`src/rtl/ring_rr_arbiter.sv`:
```
// ----------------------------------------------------------------------------
// ring_rr_arbiter
//
// Round-robin arbiter that shares one resource among N requesters. Priority is
// held in a one-hot rotating ring register (ptr). From IDLE, the first set
// request found by scanning cyclically upward from the ptr position is granted.
// The grant is held until the owner drops its request, or until the owner has
// held it for MAX_HOLD cycles (MAX_HOLD = 0 disables this limit). On either
// event the grant is dropped for one cycle. The ring then moves to the
// position just past the last owner, so every requester is served in turn.
//
// Ports:
//   clock        in   system clock; all state updates on the rising edge
//   Resetn       in   synchronous active-low reset
//   en           in   arbitration enable; gates new grants only
//   req[N]       in   request vector, bit i = requester i
//   grant[N]     out  one-hot grant (registered), zero when idle
//   grant_valid  out  high whenever grant != 0 (registered)
//   grant_id     out  index of the granted requester, 0 when idle
//   ptr[N]       out  one-hot priority ring; set bit = highest priority
// ----------------------------------------------------------------------------
//
// state | meaning
// ------+--------------------------------------------------------------
// IDLE  | no owner; a new grant is issued when en=1 and req!=0
// GRANT | one owner holds the resource; hold_cnt counts held cycles
//
module ring_rr_arbiter #(
    parameter  int N        = 4,
    parameter  int MAX_HOLD = 8,
    localparam int IDW      = $clog2(N)
) (
    input  logic           clock,
    input  logic           Resetn,
    input  logic           en,
    input  logic [N-1:0]   req,
    output logic [N-1:0]   grant,
    output logic           grant_valid,
    output logic [IDW-1:0] grant_id,
    output logic [N-1:0]   ptr
);

    localparam int HW = (MAX_HOLD > 0) ? $clog2(MAX_HOLD + 1) : 1;
    localparam bit HOLD_EN = (MAX_HOLD > 0);
    localparam logic [HW-1:0] HOLD_LAST = (MAX_HOLD > 0) ? HW'(MAX_HOLD - 1) : '0;

    typedef enum logic {
        IDLE  = 1'b0,
        GRANT = 1'b1
    } state_t;

    state_t          state;
    logic [HW-1:0]   hold_cnt;

    logic [IDW-1:0]  ptr_idx;
    logic [IDW:0]    scan_pos;
    logic [IDW-1:0]  sel_idx;
    logic [N-1:0]    sel_onehot;
    logic            owner_req;
    logic            timeout;

    always_comb begin
        ptr_idx = '0;
        for (int i = 0; i < N; i++) begin
            if (ptr[i]) begin
                ptr_idx = IDW'(i);
            end
        end
    end

    // Cyclic scan from ptr upward. Walking the offsets from far to near lets
    // the nearest set request overwrite any farther one, so no found flag is
    // needed. One extra bit on scan_pos keeps the wrap subtraction exact.
    always_comb begin
        sel_idx  = '0;
        scan_pos = '0;
        for (int k = N - 1; k >= 0; k--) begin
            scan_pos = {1'b0, ptr_idx} + (IDW + 1)'(k);
            if (scan_pos >= (IDW + 1)'(N)) begin
                scan_pos = scan_pos - (IDW + 1)'(N);
            end
            if (req[scan_pos[IDW-1:0]]) begin
                sel_idx = scan_pos[IDW-1:0];
            end
        end
    end

    assign sel_onehot = {{(N-1){1'b0}}, 1'b1} << sel_idx;

    // Only the owner's request bit matters while granted; other bits are
    // ignored so there is no preemption.
    assign owner_req = |(req & grant);
    assign timeout   = HOLD_EN && (hold_cnt == HOLD_LAST);

    always_ff @(posedge clock) begin
        if (!Resetn) begin
            state       <= IDLE;
            grant       <= '0;
            grant_valid <= 1'b0;
            grant_id    <= '0;
            ptr         <= N'(1);
            hold_cnt    <= '0;
        end else begin
            case (state)
                IDLE: begin
                    if (en && (|req)) begin
                        state       <= GRANT;
                        grant       <= sel_onehot;
                        grant_valid <= 1'b1;
                        grant_id    <= sel_idx;
                        hold_cnt    <= '0;
                    end
                end
                GRANT: begin
                    // Release and timeout on the same edge collapse into one
                    // handoff; the ring steps exactly once past the owner.
                    if (!owner_req || timeout) begin
                        state       <= IDLE;
                        grant       <= '0;
                        grant_valid <= 1'b0;
                        grant_id    <= '0;
                        ptr         <= {grant[N-2:0], grant[N-1]};
                        hold_cnt    <= '0;
                    end else if (HOLD_EN) begin
                        hold_cnt <= hold_cnt + HW'(1);
                    end
                end
                default: begin
                    state <= IDLE;
                end
            endcase
        end
    end

endmodule

```
`config.mk`:
```
export PLATFORM = ihp-sg13g2
export DESIGN_NAME = ring_rr_arbiter
export DESIGN_NICKNAME = d
export VERILOG_FILES = /design/src/rtl/ring_rr_arbiter.sv
export SDC_FILE = /design/constraint.sdc
export NUM_CORES = 1
export LEC_CHECK = 0
export BUFFER_PORTS_ARGS = -buffer_cell sg13g2_buf_2
export CAP_MARGIN = 20
export CORE_AREA = 20 20 83 86
export CTS_BUF_LIST = sg13g2_buf_8
export CTS_CLUSTER_DIAMETER = 200
export DETAILED_ROUTE_END_ITERATION = 8
export DIE_AREA = 0 0 103 106
export PLACE_DENSITY = 0.74
export SLEW_MARGIN = 20
export SYNTH_ARGS = -nofsm -noshare
export SYNTH_HDL_FRONTEND = slang
export SYNTH_SLANG_ARGS = --single-unit
```
`constraint.sdc`:
```
create_clock -name clock -period 1.5 [get_ports clock]
set_input_delay 0.15 -clock clock [delete_from_list [all_inputs] [get_ports clock]]
set_output_delay 0.15 -clock clock [all_outputs]
set_load 0.1 [all_outputs]
```
After elaboration in Yosys (flattened, before gate mapping) --
Cells that the tools add are included.
Word-level totals: register bits after elaboration 16, bits in latches 0, bits in writable memories 0, ROM bits 0, input port bits 7, output and inout bits 11, word-level logic and storage cells 69, memories 0
Cells by class: add/sub/neg operators 8, multipliers 0, divide/modulo/power cells 0, order comparisons 8, equal/unequal tests 3, shift operators 1, mux-type cells 34, bitwise gates (word level) 2, reductions and logical operators 7
Operators by type and width (number):
- 2-to-1 mux 2 bit | 12
- 2-to-1 mux 4 bit | 4
- one-hot mux 4 bit (2 select lines) | 2
- less-than comparator 2 x 3 -> 1 bit (second input constant) | 4
- greater-or-equal comparator 3 bit (second input constant) | 3
- 2-to-1 mux 1 bit | 9
- binary-select mux 1 bit (select 2 bit) | 4
- OR reduction 4 bit | 2
- subtractor 2 x 1 -> 2 bit (second input constant) | 4
- adder 2 x 2 -> 3 bit (second input constant) | 2
- adder 4 x 1 -> 4 bit (second input constant) | 1
- bitwise AND 4 bit | 1
- equality test 4 x 3 -> 1 bit (second input constant) | 1
- one-hot mux 1 bit (2 select lines) | 2
- one-hot mux 2 bit (2 select lines) | 1
- AND reduction 2 bit | 2
- << shifter 1 x 2 -> 4 bit (first input constant) | 1
- adder 2 x 1 -> 3 bit (second input constant) | 1
- greater-or-equal comparator 2 x 3 -> 1 bit (second input constant) | 1
- inequality test 2 x 1 -> 1 bit (second input constant) | 1
- inequality test 2 bit (second input constant) | 1
- logical AND 1 bit | 1
- logical NOT 1 bit | 1
- logical OR 1 bit | 1
- NOT 1 bit | 1

Longest topological paths before layout --
Gate-level depths: netlist of the first run.
depth after elaboration 15, mapped depth 6, depth with buffers taken out 5

Worst setup path after synthesis of the first run --
Ideal clock, no wire load.
path kind reg-to-reg, from register ptr[3], to register grant[3], setup time 0.130 ns, arrival 1.315 ns, required time 1.370 ns, setup slack 0.056 ns, cell stages (with the launch flop) 7, path buffers 1, clock period less this slack 1.444 ns, cells stage by stage dfrbpq_1 buf_4 and2_1 a21oi_1 a221oi_1 mux2_2 o21ai_1
Between the ends: cells in the longest elaborated chain, start to end 13, elaborated cells between the ends (all ways) 31, classes of those cells add/sub (7); order compare (4); shift (1); mux (19)
RTL lines:
- start, declared | line 40 | output logic [N-1:0] ptr
- start signal, assigned | line 122 | ptr <= {grant[N-2:0], grant[N-1]};
- 2-to-1 mux 2 bit * | line 65 | if (ptr[i]) begin
- adder 2 x 2 -> 3 bit | line 78 | scan_pos = {1'b0, ptr_idx} + (IDW + 1)'(k);
- greater-or-equal comparator 3 bit or subtractor 2 x 1 -> 2 bit (tied branches) | line 79, 80
- 2-to-1 mux 2 bit | line 79 | if (scan_pos >= (IDW + 1)'(N)) begin
- binary-select mux 1 bit (select 2 bit) | line 82 | if (req[scan_pos[IDW-1:0]]) begin
- 2-to-1 mux 1 bit (not written as such) | line 82
- 2-to-1 mux 2 bit (3 in a row) | line 82
- 2-to-1 mux 2 bit * | line 82
- << shifter 1 x 2 -> 4 bit * | line 88 | assign sel_onehot = {{(N-1){1'b0}}, 1'b1} << sel_idx;
- 2-to-1 mux 4 bit * | line 106 | if (en && (|req)) begin
- one-hot mux 4 bit (2 select lines) * | line 104 | case (state)
- end signal, assigned | line 108 | grant <= sel_onehot;
- end, declared | line 37 | output logic [N-1:0] grant,
Every way passes the cells marked *; elsewhere a longest branch is shown, timed or not. The select of a mux whose other input is x is not followed. A chain may end at the register's enable or synchronous reset.

Worst setup path in the final report of the first run --
from register ptr[1], to register grant[3]
Between the ends: cells in the longest elaborated chain, start to end 15, elaborated cells between the ends (all ways) 33, classes of those cells add/sub (7); order compare (4); shift (1); mux (21)
RTL lines (line):
- 2-to-1 mux 1 bit * | 65
- 2-to-1 mux 2 bit * (2 in a row) | 65
- adder 2 x 2 -> 3 bit | 78
- greater-or-equal comparator 3 bit or subtractor 2 x 1 -> 2 bit (tied branches) | 79, 80
- 2-to-1 mux 2 bit | 79
- binary-select mux 1 bit (select 2 bit) | 82
- 2-to-1 mux 1 bit (not written as such) | 82
- 2-to-1 mux 2 bit (3 in a row) | 82
- 2-to-1 mux 2 bit * | 82
- << shifter 1 x 2 -> 4 bit * | 88
- 2-to-1 mux 4 bit * | 106
- one-hot mux 4 bit (2 select lines) * | 104
Marked as above.

==> results.json, run 1 <==
{
  "status": "complete, no violations",
  "dr.pass1.iters": 4,
  "dp.cells": 138,
  "worst_slack_ns": 0.242,
  "min_period_over_period_pct": 83.9,
  "post-cts-setup-buffers": 0,
  "period_needed_ns": 1.26,
  "postCtsHoldBufs": 0,
  "drv_slew": 0,
  "initial_core_util_pct": 43.9,
  "cpMaxStageDelayCell": "mux2_2",
  "slew-limit-headroom_pct": 88.4,
  "synth-seq-cells": 16,
  "min_from": "Resetn",
  "worst_slew_pin_slew_ns": 0.290,
  "drv_cap": 0,
  "port_buffers": 17,
  "tritoncts": "done",
  "areaGrowthSynthToFinish_pct": 23.0,
  "insertedDiodeCount": 0,
  "clock_sinks": 16,
  "tap_cells": 0,
  "cp_top_family": "compound AO/OA/AOI/OAI gates",
  "fin_cells": 143,
  "cts_buffers": 5,
  "endpoint_kind": "flop",
  "dr_total_vias": 813,
  "seq_area_um2": 784,
  "path_cells": "nor2b_1, a22oi_1, a221oi_1, mux2_2, o21ai_1",
  "fmax_mhz": 795,
  "drc": 0,
  "hold_class": "in2reg",
  "dieArea_um2": 10900,
  "die_w_um": 103,
  "r2r_start": "ptr[1]$_SDFFE_PN0P_",
  "syn_area_per_cell_um2": 15.8,
  "cp-startpoint": "ptr[1]$_SDFFE_PN0P_",
  "multi_input_area_um2": 822,
  "root_buffer": "buf_8",
  "wl_um": 3000,
  "clk_pin_slew_ns": 0.02,
  "die_h_um": 106,
  "vias_per_cell": 5.69,
  "hold_violations": 0,
  "pre_cts_slack_ns": 0.232,
  "grt_pass1_vias": 838,
  "drt-initial-drc-count": 81,
  "nets": 152,
  "ios": 18,
  "tns_ns": 0,
  "syn-cell-area_um2": 1660,
  "dr_wl_metal4_um": 57,
  "globalplace.congestion": 0.499,
  "coreArea_um2": 3770,
  "drv_fanout": 0,
  "grt_pass1_wl_um": 4990,
  "grt_max_degree": 9,
  "peakVddDrop_mv": 4.54,
  "place_area_um2": 1920,
  "fin_skew_ns": 0.000874,
  "drt-metal2-wl_um": 1670,
  "cp.buffers_inverters": 0,
  "ys_seq_area_share_pct": 47.3,
  "fin_util_pct": 54.0,
  "clockBufferDepth": 2,
  "power_mw": 1.11,
  "ant_nets": 0,
  "rsz0062_at_grt": "no",
  "syn_inst": 105,
  "antenna_found_initial": 0,
  "holdWs_ns": 0.196,
  "yosys_warnings": 1,
  "final_cell_area_um2": 2040,
  "setup_viol": 0,
  "p_per_area_nw_per_um2": 542,
  "dr_wl_metal3_um": 1280,
  "cp_data_required_time_ns": 1.50,
  "clock_latency_ns": 0.14,
  "crit_path_start_kind": "flop",
  "leakage_nw": 115,
  "critical_path_class": "reg2reg",
  "cts_resized": 0,
  "yosysUniqueCellTypes": 23,
  "cp.arrival_ns": 1.26,
  "path_max_fanout": 5,
  "drive_above_1_share_pct": 16.8,
  "fillCellCount": 236,
  "slowest_delay_ns": 0.25,
  "wl_per_cell_um": 21.0,
  "num_rows": 16,
  "grt.total_usage_pct": 4.31,
  "globalRouteOverflowTotal": 0,
  "hpwl_um": 2390,
  "h-tree-depth": 2
}
## final timing paths
path,to,slack [ns],cells after the start
worst max-delay path,grant[3]$_SDFFE_PN0P_,0.24,5
worst min-delay path,ptr[0]$_SDFFE_PN1P_,0.20,2
worst max register to register,grant[3]$_SDFFE_PN0P_,0.24,5
worst min register to register,hold_cnt[3]$_SDFFE_PN0P_,0.27,2
## cells in the mapped netlist (all sizes together)
| master | number | area (um^2) |
|---|---|---|
| a21o | 5 | 63.5 |
| a21oi | 7 | 63.5 |
| a221oi | 2 | 29.0 |
| a22oi | 5 | 54.2 |
| and2 | 7 | 63.5 |
| buf | 2 | 21.8 |
| dfrbpq | 16 | 784 |
| inv | 4 | 21.8 |
| mux2 | 6 | 111 |
| nand2 | 4 | 29.0 |
| nand3 | 7 | 63.5 |
| nand3b | 1 | 12.7 |
| nor2 | 14 | 102 |
| nor2b | 5 | 45.4 |
| nor3 | 4 | 36.3 |
| nor4 | 1 | 10.9 |
| o21ai | 10 | 90.7 |
| or2 | 2 | 18.1 |
| or3 | 1 | 12.7 |
| or4 | 1 | 16.3 |
| tiehi | 1 | 7.26 |
## per-layer routing
layer / global-route usage, % / part of all wire (%) / vias up
Metal5: 0 / 0 / -
Metal4: 0 / 1.9 / 0
Metal3: 6.39 / 43 / 16
Metal2: 11.6 / 56 / 350
Metal1: - / - / 447
## registers in the layout, indices dropped and copies added, names as in the netlist
register / cells
grant: 4
hold_cnt: 4
ptr: 4
grant_id: 2
grant_valid: 1
state: 1
## cells by family (layout without fill, tap and decap cells)
family,count (synthesis),in the layout,synth area share [%]
muxes,6,6,6.68
buffers and inverters,6,29,2.63
and+or+nand+nor,47,47,24.8
DFF,16,16,47.3
other,1,16,0.438
AOI/OAI and AO/OA,29,29,18.2
## worst register-to-register path, stage delays in order, from the launching register on
cell      delay, ns
dfrbpq_1       0.23
nor2b_1        0.21
a22oi_1        0.11
a221oi_1       0.23
mux2_2         0.25
o21ai_1        0.10
## final cells by class
cell class | instances | area share [%]
tie | 16 | 5.70
multi-input combinational | 82 | 40.3
inverter | 4 | 1.07
sequential | 16 | 38.5
clock buffer | 5 | 5.79
timing repair buffer | 20 | 8.64
## placed cells by master (no fill, tap or decap)
cell type / n
mux2_1: 5
a221oi_1: 2
a21o_1: 5
nand3_1: 7
nor3_1: 4
or4_2: 1
nor2_1: 14
buf_1: 3
or3_1: 1
tiehi: 16
a21oi_1: 7
nand3b_1: 1
a22oi_1: 5
buf_2: 17
mux2_2: 1
o21ai_1: 10
or2_1: 2
dfrbpq_1: 16
nor2b_1: 5
nand2_1: 4
inv_1: 4
and2_1: 7
buf_8: 5
nor4_1: 1
## power by group
group	internal, mW	switching, mW
Combinational	0.0427	0.0998
Clock	0.244	0.112
Sequential	0.598	0.00838
Total	0.885	0.220
Note: power is estimated with default switching activity, not from simulation.
==> inputs of run 2 (changes only) <==
- PLACE_DENSITY: 0.74 -> 0.77
- clock period: 1.5 -> 1.15 ns (I/O delays scaled with it)
==> run 2 against run 1 <==
Compared with the run above: sequential share of layout area decreased by 1.2 points; hold slack lost 0.031 ns; final cell count is 7.0% higher; wire length up 15%.
==> results.json, run 2 (synthesis results as in run 1) <==
{
  "status": "complete, no violations",
  "hpwl_um": 2560,
  "fin_skew_ns": 0.00230,
  "final_cell_mix": "buf_2 (20), tiehi (16), nor2_1 (12), o21ai_1 (10), dfrbpq_1 (9)",
  "vias_per_cell": 5.69,
  "num_rows": 16,
  "setup_viol": 0,
  "wl_um": 3440,
  "clock_sinks": 16,
  "insertedDiodeCount": 0,
  "ios": 18,
  "dr.pass1.iters": 4,
  "globalplace.congestion": 0.505,
  "period_needed_ns": 1.15,
  "tap_cells": 0,
  "tns_ns": 0,
  "tritoncts": "done",
  "drt-metal2-wl_um": 1930,
  "cp.arrival_ns": 1.15,
  "clk_pin_slew_ns": 0.02,
  "drc": 0,
  "min_delay_path_depth": 2,
  "grt.total_usage_pct": 4.70,
  "cts_buffers": 5,
  "ant_nets": 0,
  "pre_cts_slack_ns": 0.00856,
  "dp.cells": 139,
  "drv_cap": 0,
  "h-tree-depth": 2,
  "areaGrowthSynthToFinish_pct": 29.0,
  "grt_pass1_vias": 864,
  "reg2regPathDepth": 7,
  "initial_core_util_pct": 43.9,
  "nets": 159,
  "critical_path_class": "reg2reg",
  "fillCellCount": 220,
  "coreArea_um2": 3770,
  "globalRouteOverflowTotal": 0,
  "leakage_nw": 114,
  "fmax_mhz": 872,
  "fin_cells": 153,
  "p_per_area_nw_per_um2": 694,
  "drv_fanout": 0,
  "peakVddDrop_mv": 7.42,
  "dr_total_vias": 870,
  "hold_class": "in2reg",
  "grt_max_degree": 9,
  "root_buffer": "buf_8",
  "wl_per_cell_um": 22.5,
  "die_h_um": 106,
  "path_max_fanout": 5,
  "reg_top3": "grant (4), hold_cnt (4), ptr (4)",
  "hold_violations": 0,
  "dieArea_um2": 10900,
  "dr_wl_metal4_um": 136,
  "worst_slack_ns": 0.00384,
  "dr_wl_metal3_um": 1380,
  "rsz0062_at_grt": "yes",
  "crit_path_start_kind": "flop",
  "drt-initial-drc-count": 86,
  "drive_above_1_share_pct": 24.8,
  "antenna_found_initial": 0,
  "cp_data_required_time_ns": 1.15,
  "final_common_cell": "buf_2",
  "endpoint_kind": "flop",
  "slew-limit-headroom_pct": 89.4,
  "drv_slew": 0,
  "port_buffers": 17,
  "grt_pass1_wl_um": 5380,
  "clock_latency_ns": 0.14,
  "holdWs_ns": 0.165,
  "clockBufferDepth": 2,
  "die_w_um": 103,
  "worst_slew_pin_slew_ns": 0.266,
  "min_period_over_period_pct": 99.7,
  "postCtsHoldBufs": 0
}
[run 2: what timing repair did]
| item | CTS | global route |
|---|---|---|
| resized for setup | 0 | 3 |
| setup buffers | 1 | 5 |
| endpoints found under the setup margin | 1 | 8 |
| pin swaps | 1 | 6 |
[run 2: worst max-delay path: stages, from the launching register on]
cell	delay, ns
dfrbpq_2	0.20
nor2b_2	0.10
buf_1	0.07
a21o_1	0.12
a221oi_1	0.09
buf_2	0.12
mux2_2	0.19
o21ai_1	0.11
[run 2: per-layer routing]
layer / share of wire (%) / vias up / track usage, %
Metal3: 40 / 22 / 6.78
Metal4: 3.9 / 0 / 0
Metal1: - / 468 / -
Metal2: 56 / 380 / 13.0
Metal5: 0 / - / 0
[run 2: path summary, 6_finish.rpt]
kind | from | endpoint | slack [ns]
worst max-delay path | ptr[2]$_SDFFE_PN0P_ | grant_id[0]$_SDFFE_PN0P_ | 0.004
worst min-delay path | Resetn | hold_cnt[0]$_SDFFE_PN0P_ | 0.17
worst max register to register | ptr[2]$_SDFFE_PN0P_ | grant_id[0]$_SDFFE_PN0P_ | 0.004
worst min register to register | hold_cnt[3]$_SDFFE_PN0P_ | hold_cnt[3]$_SDFFE_PN0P_ | 0.29
[run 2: power breakdown]
part / switching, mW / internal, mW
Sequential: 0.0111 / 0.782
Clock: 0.163 / 0.327
Combinational: 0.136 / 0.0626
[run 2: metrics by stage]
stage / instance area (um^2) / util, % / power, mW
3_5_place_dp: 1950 / 51.6 / 0.989
3_3_place_gp: 1950 / 51.6 / 0.983
2_1_floorplan: 1790 / - / 0.938
4_1_cts: 2090 / 55.4 / 1.48
5_1_grt: 2140 / 56.6 / 1.54
6_report: 2140 / 56.6 / 1.48
[run 2: area by class of cell]
type / count / area, um^2 / share of cell area (%)
multi-input cells: 82 / 836 / 39.1
flip-flops and latches: 16 / 797 / 37.3
repair buffers: 27 / 232 / 10.9
clock buffers: 5 / 118 / 5.52
tie cells: 16 / 116 / 5.43
inverters: 4 / 21.8 / 1.02
clock inverters: 3 / 16.3 / 0.764
==> inputs of run 3 (changes only) <==
- ABC_AREA: not set -> 1
- CORE_AREA: 20 20 83 86 -> 22 22 85 88
- DIE_AREA: 0 0 103 106 -> 0 0 107 110
- PLACE_DENSITY: 0.77 -> 0.79
==> run 3 against run 2 <==
Compared with the run above: the run now ends with negative setup slack unresolved; register-to-register slack got worse by 0.05 ns; wire length increased by 4.7%; via count increased by 20%.
==> results.json, run 3 <==
{
  "peakVddDrop_mv": 4.55,
  "insertedDiodeCount": 0,
  "synthTopCellsByCount": "nand2_1 (30), a21oi_1 (18), nand3_1 (17), dfrbpq_1 (16), inv_1 (16)",
  "tritoncts": "done",
  "grt_max_degree": 9,
  "path_cells": "inv_4, nand2_2, nand2_2, nand2_2, nand2_2, inv_2, o21ai_1, nand3_1, nor2_2, nand2_1, a21oi_1",
  "syn_inst": 136,
  "drt-initial-drc-count": 88,
  "clk_pin_slew_ns": 0.03,
  "num_rows": 17,
  "setup_viol": 6,
  "tap_cells": 0,
  "globalplace.congestion": 0.492,
  "antenna_found_initial": 0,
  "dieArea_um2": 11800,
  "cp_data_required_time_ns": 1.16,
  "grt_pass1_wl_um": 5750,
  "cts_buffers": 5,
  "port_buffers": 17,
  "wl_per_cell_um": 18.4,
  "path_max_fanout": 7,
  "synth-seq-cells": 16,
  "fillCellCount": 229,
  "slew-limit-headroom_pct": 91.2,
  "min_period_over_period_pct": 104,
  "drive_above_1_share_pct": 28.6,
  "pre_cts_slack_ns": -0.0273,
  "reg2reg_slack_ns": -0.05,
  "period_needed_ns": 1.20,
  "clock_sinks": 16,
  "seq_area_um2": 797,
  "drv_cap": 0,
  "initial_core_util_pct": 43.4,
  "die_w_um": 107,
  "synth_area_leaders": "dfrbpq_1 (45%), nand2_1 (12%), a21oi_1 (9.3%), nand3_1 (8.8%), inv_1 (5.0%)",
  "clock_latency_ns": 0.14,
  "hold_violations": 0,
  "root_buffer": "buf_8",
  "reg_top3": "grant (4), hold_cnt (4), ptr (4)",
  "coreArea_um2": 4040,
  "fmax_mhz": 835,
  "hold_class": "in2reg",
  "worst_slew_pin_slew_ns": 0.220,
  "die_h_um": 110,
  "synth_top_area_share_pct": 44.7,
  "slowest_delay_ns": 0.19,
  "grt_pass1_vias": 987,
  "violations": "negative setup slack",
  "globalRouteOverflowTotal": 0,
  "synth_top_cell_by_area": "dfrbpq_1",
  "cp.buffers_inverters": 2,
  "fin_skew_ns": 0.00364,
  "crit_path_start_kind": "flop",
  "cpMaxStageDelayCell": "dfrbpq_2",
  "leakage_nw": 115,
  "dr_total_vias": 1044,
  "tns_ns": -0.149,
  "rsz0062_at_grt": "yes",
  "nets": 202,
  "ant_nets": 0,
  "vias_per_cell": 5.33,
  "syn-cell-area_um2": 1750,
  "cp_common_cell": "nand2_2",
  "worst_slack_ns": -0.0482,
  "p_per_area_nw_per_um2": 808,
  "yosysUniqueCellTypes": 18,
  "ios": 18,
  "yosys_warnings": 1,
  "cp.arrival_ns": 1.21,
  "multi_input_area_um2": 875,
  "status": "complete, but fails checks",
  "final_common_cell": "nand2_1",
  "endpoint_kind": "flop",
  "critical_path_class": "reg2reg",
  "final_cell_mix": "nand2_1 (25), buf_2 (19), nand3_1 (17), a21oi_1 (16), tiehi (16)",
  "hpwl_um": 2780,
  "drv_slew": 0,
  "final_cell_area_um2": 2390,
  "dr.pass1.iters": 4,
  "clockBufferDepth": 2,
  "areaGrowthSynthToFinish_pct": 36.4,
  "power_mw": 1.93,
  "drv_fanout": 0,
  "place_area_um2": 2070,
  "yosysMostFrequentCell": "nand2_1",
  "h-tree-depth": 2,
  "syn_area_per_cell_um2": 12.9,
  "drc": 0,
  "cp_top_family": "simple AND/OR/NAND/NOR gates",
  "ys_seq_area_share_pct": 44.7,
  "ys.flop_type": "dfrbpq_1",
  "grt.total_usage_pct": 4.43,
  "wl_um": 3610
}
run 3: cell types whose count changed in the layout (fill, tap and decap cells not counted), moves of 5 or more:
cell | previous run | this run
a22oi_1 | 5 | 0
a21o_1 | 5 | 0
buf_1 | 7 | 15
and2_1 | 7 | 1
inv_1 | 7 | 15
mux2_1 | 5 | 0
nand2_1 | 4 | 25
nand3_1 | 7 | 17
nand2_2 | 0 | 9
inv_2 | 0 | 7
a21oi_1 | 7 | 16
run 3: metrics by stage:
stage,utilization (%),hold slack [ns],cells
global route,59.2,0.184,196
global placement,51.1,0.268,172
floorplan,-,0.202,151
detailed placement,51.1,0.277,172
finish,59.2,0.177,196
CTS,56.0,0.173,186
run 3: per-layer routing:
layer | global-route usage, % | wire (um)
Metal5 | 0 | 0
Metal4 | 0 | 152
Metal3 | 5.89 | 1400
Metal2 | 12.6 | 2050
run 3: timing repair:
| item | CTS | global route |
|---|---|---|
| resized for setup | 1 | 13 |
| gates cloned | 0 | 0 |
| pin swaps | 2 | 9 |
| setup buffers | 6 | 10 |
| endpoints found under the setup margin | 5 | 9 |
| hold buffers | 0 | 0 |
run 3: worst paths after layout:
check                           start                  endpoint  cells after the start
min reg2reg  hold_cnt[3]$_SDFFE_PN0P_  hold_cnt[3]$_SDFFE_PN0P_                      1
max               ptr[2]$_SDFFE_PN0P_     grant[2]$_SDFFE_PN0P_                     11
max reg2reg       ptr[2]$_SDFFE_PN0P_     grant[2]$_SDFFE_PN0P_                     11
min                            Resetn  hold_cnt[1]$_SDFFE_PN0P_                      3
run 3: cell families after synthesis:
| group | after synthesis | share of synthesized area (%) |
|---|---|---|
| other | 1 | 0.414 |
| AOI/OAI and AO/OA | 28 | 14.8 |
| buffers and inverters | 20 | 6.83 |
| DFF | 16 | 44.7 |
| and+or+nand+nor | 71 | 33.2 |
run 3: area by class of cell:
cell class	count	share of cell area (%)
multi-input cells	99	36.6
flip-flops and latches	16	33.3
repair buffers	37	14.3
inverters	20	5.31
clock buffers	5	4.93
tie cells	16	4.86
clock inverters	3	0.683
run 3: power breakdown:
part / total, mW / internal [mW] / switching (mW)
clock network: 0.486 / 0.327 / 0.159
registers: 0.855 / 0.828 / 0.0275
logic: 0.591 / 0.188 / 0.403
total: 1.93 / 1.34 / 0.590
run 3: worst register-to-register path: stages (launching register included):
cell and delay, ns:
dfrbpq_2 0.19, inv_4 0.03, nand2_2 0.09, nand2_2 0.09
nand2_2 0.08, nand2_2 0.04, inv_2 0.04, o21ai_1 0.09
nand3_1 0.16, nor2_2 0.13, nand2_1 0.07, a21oi_1 0.08
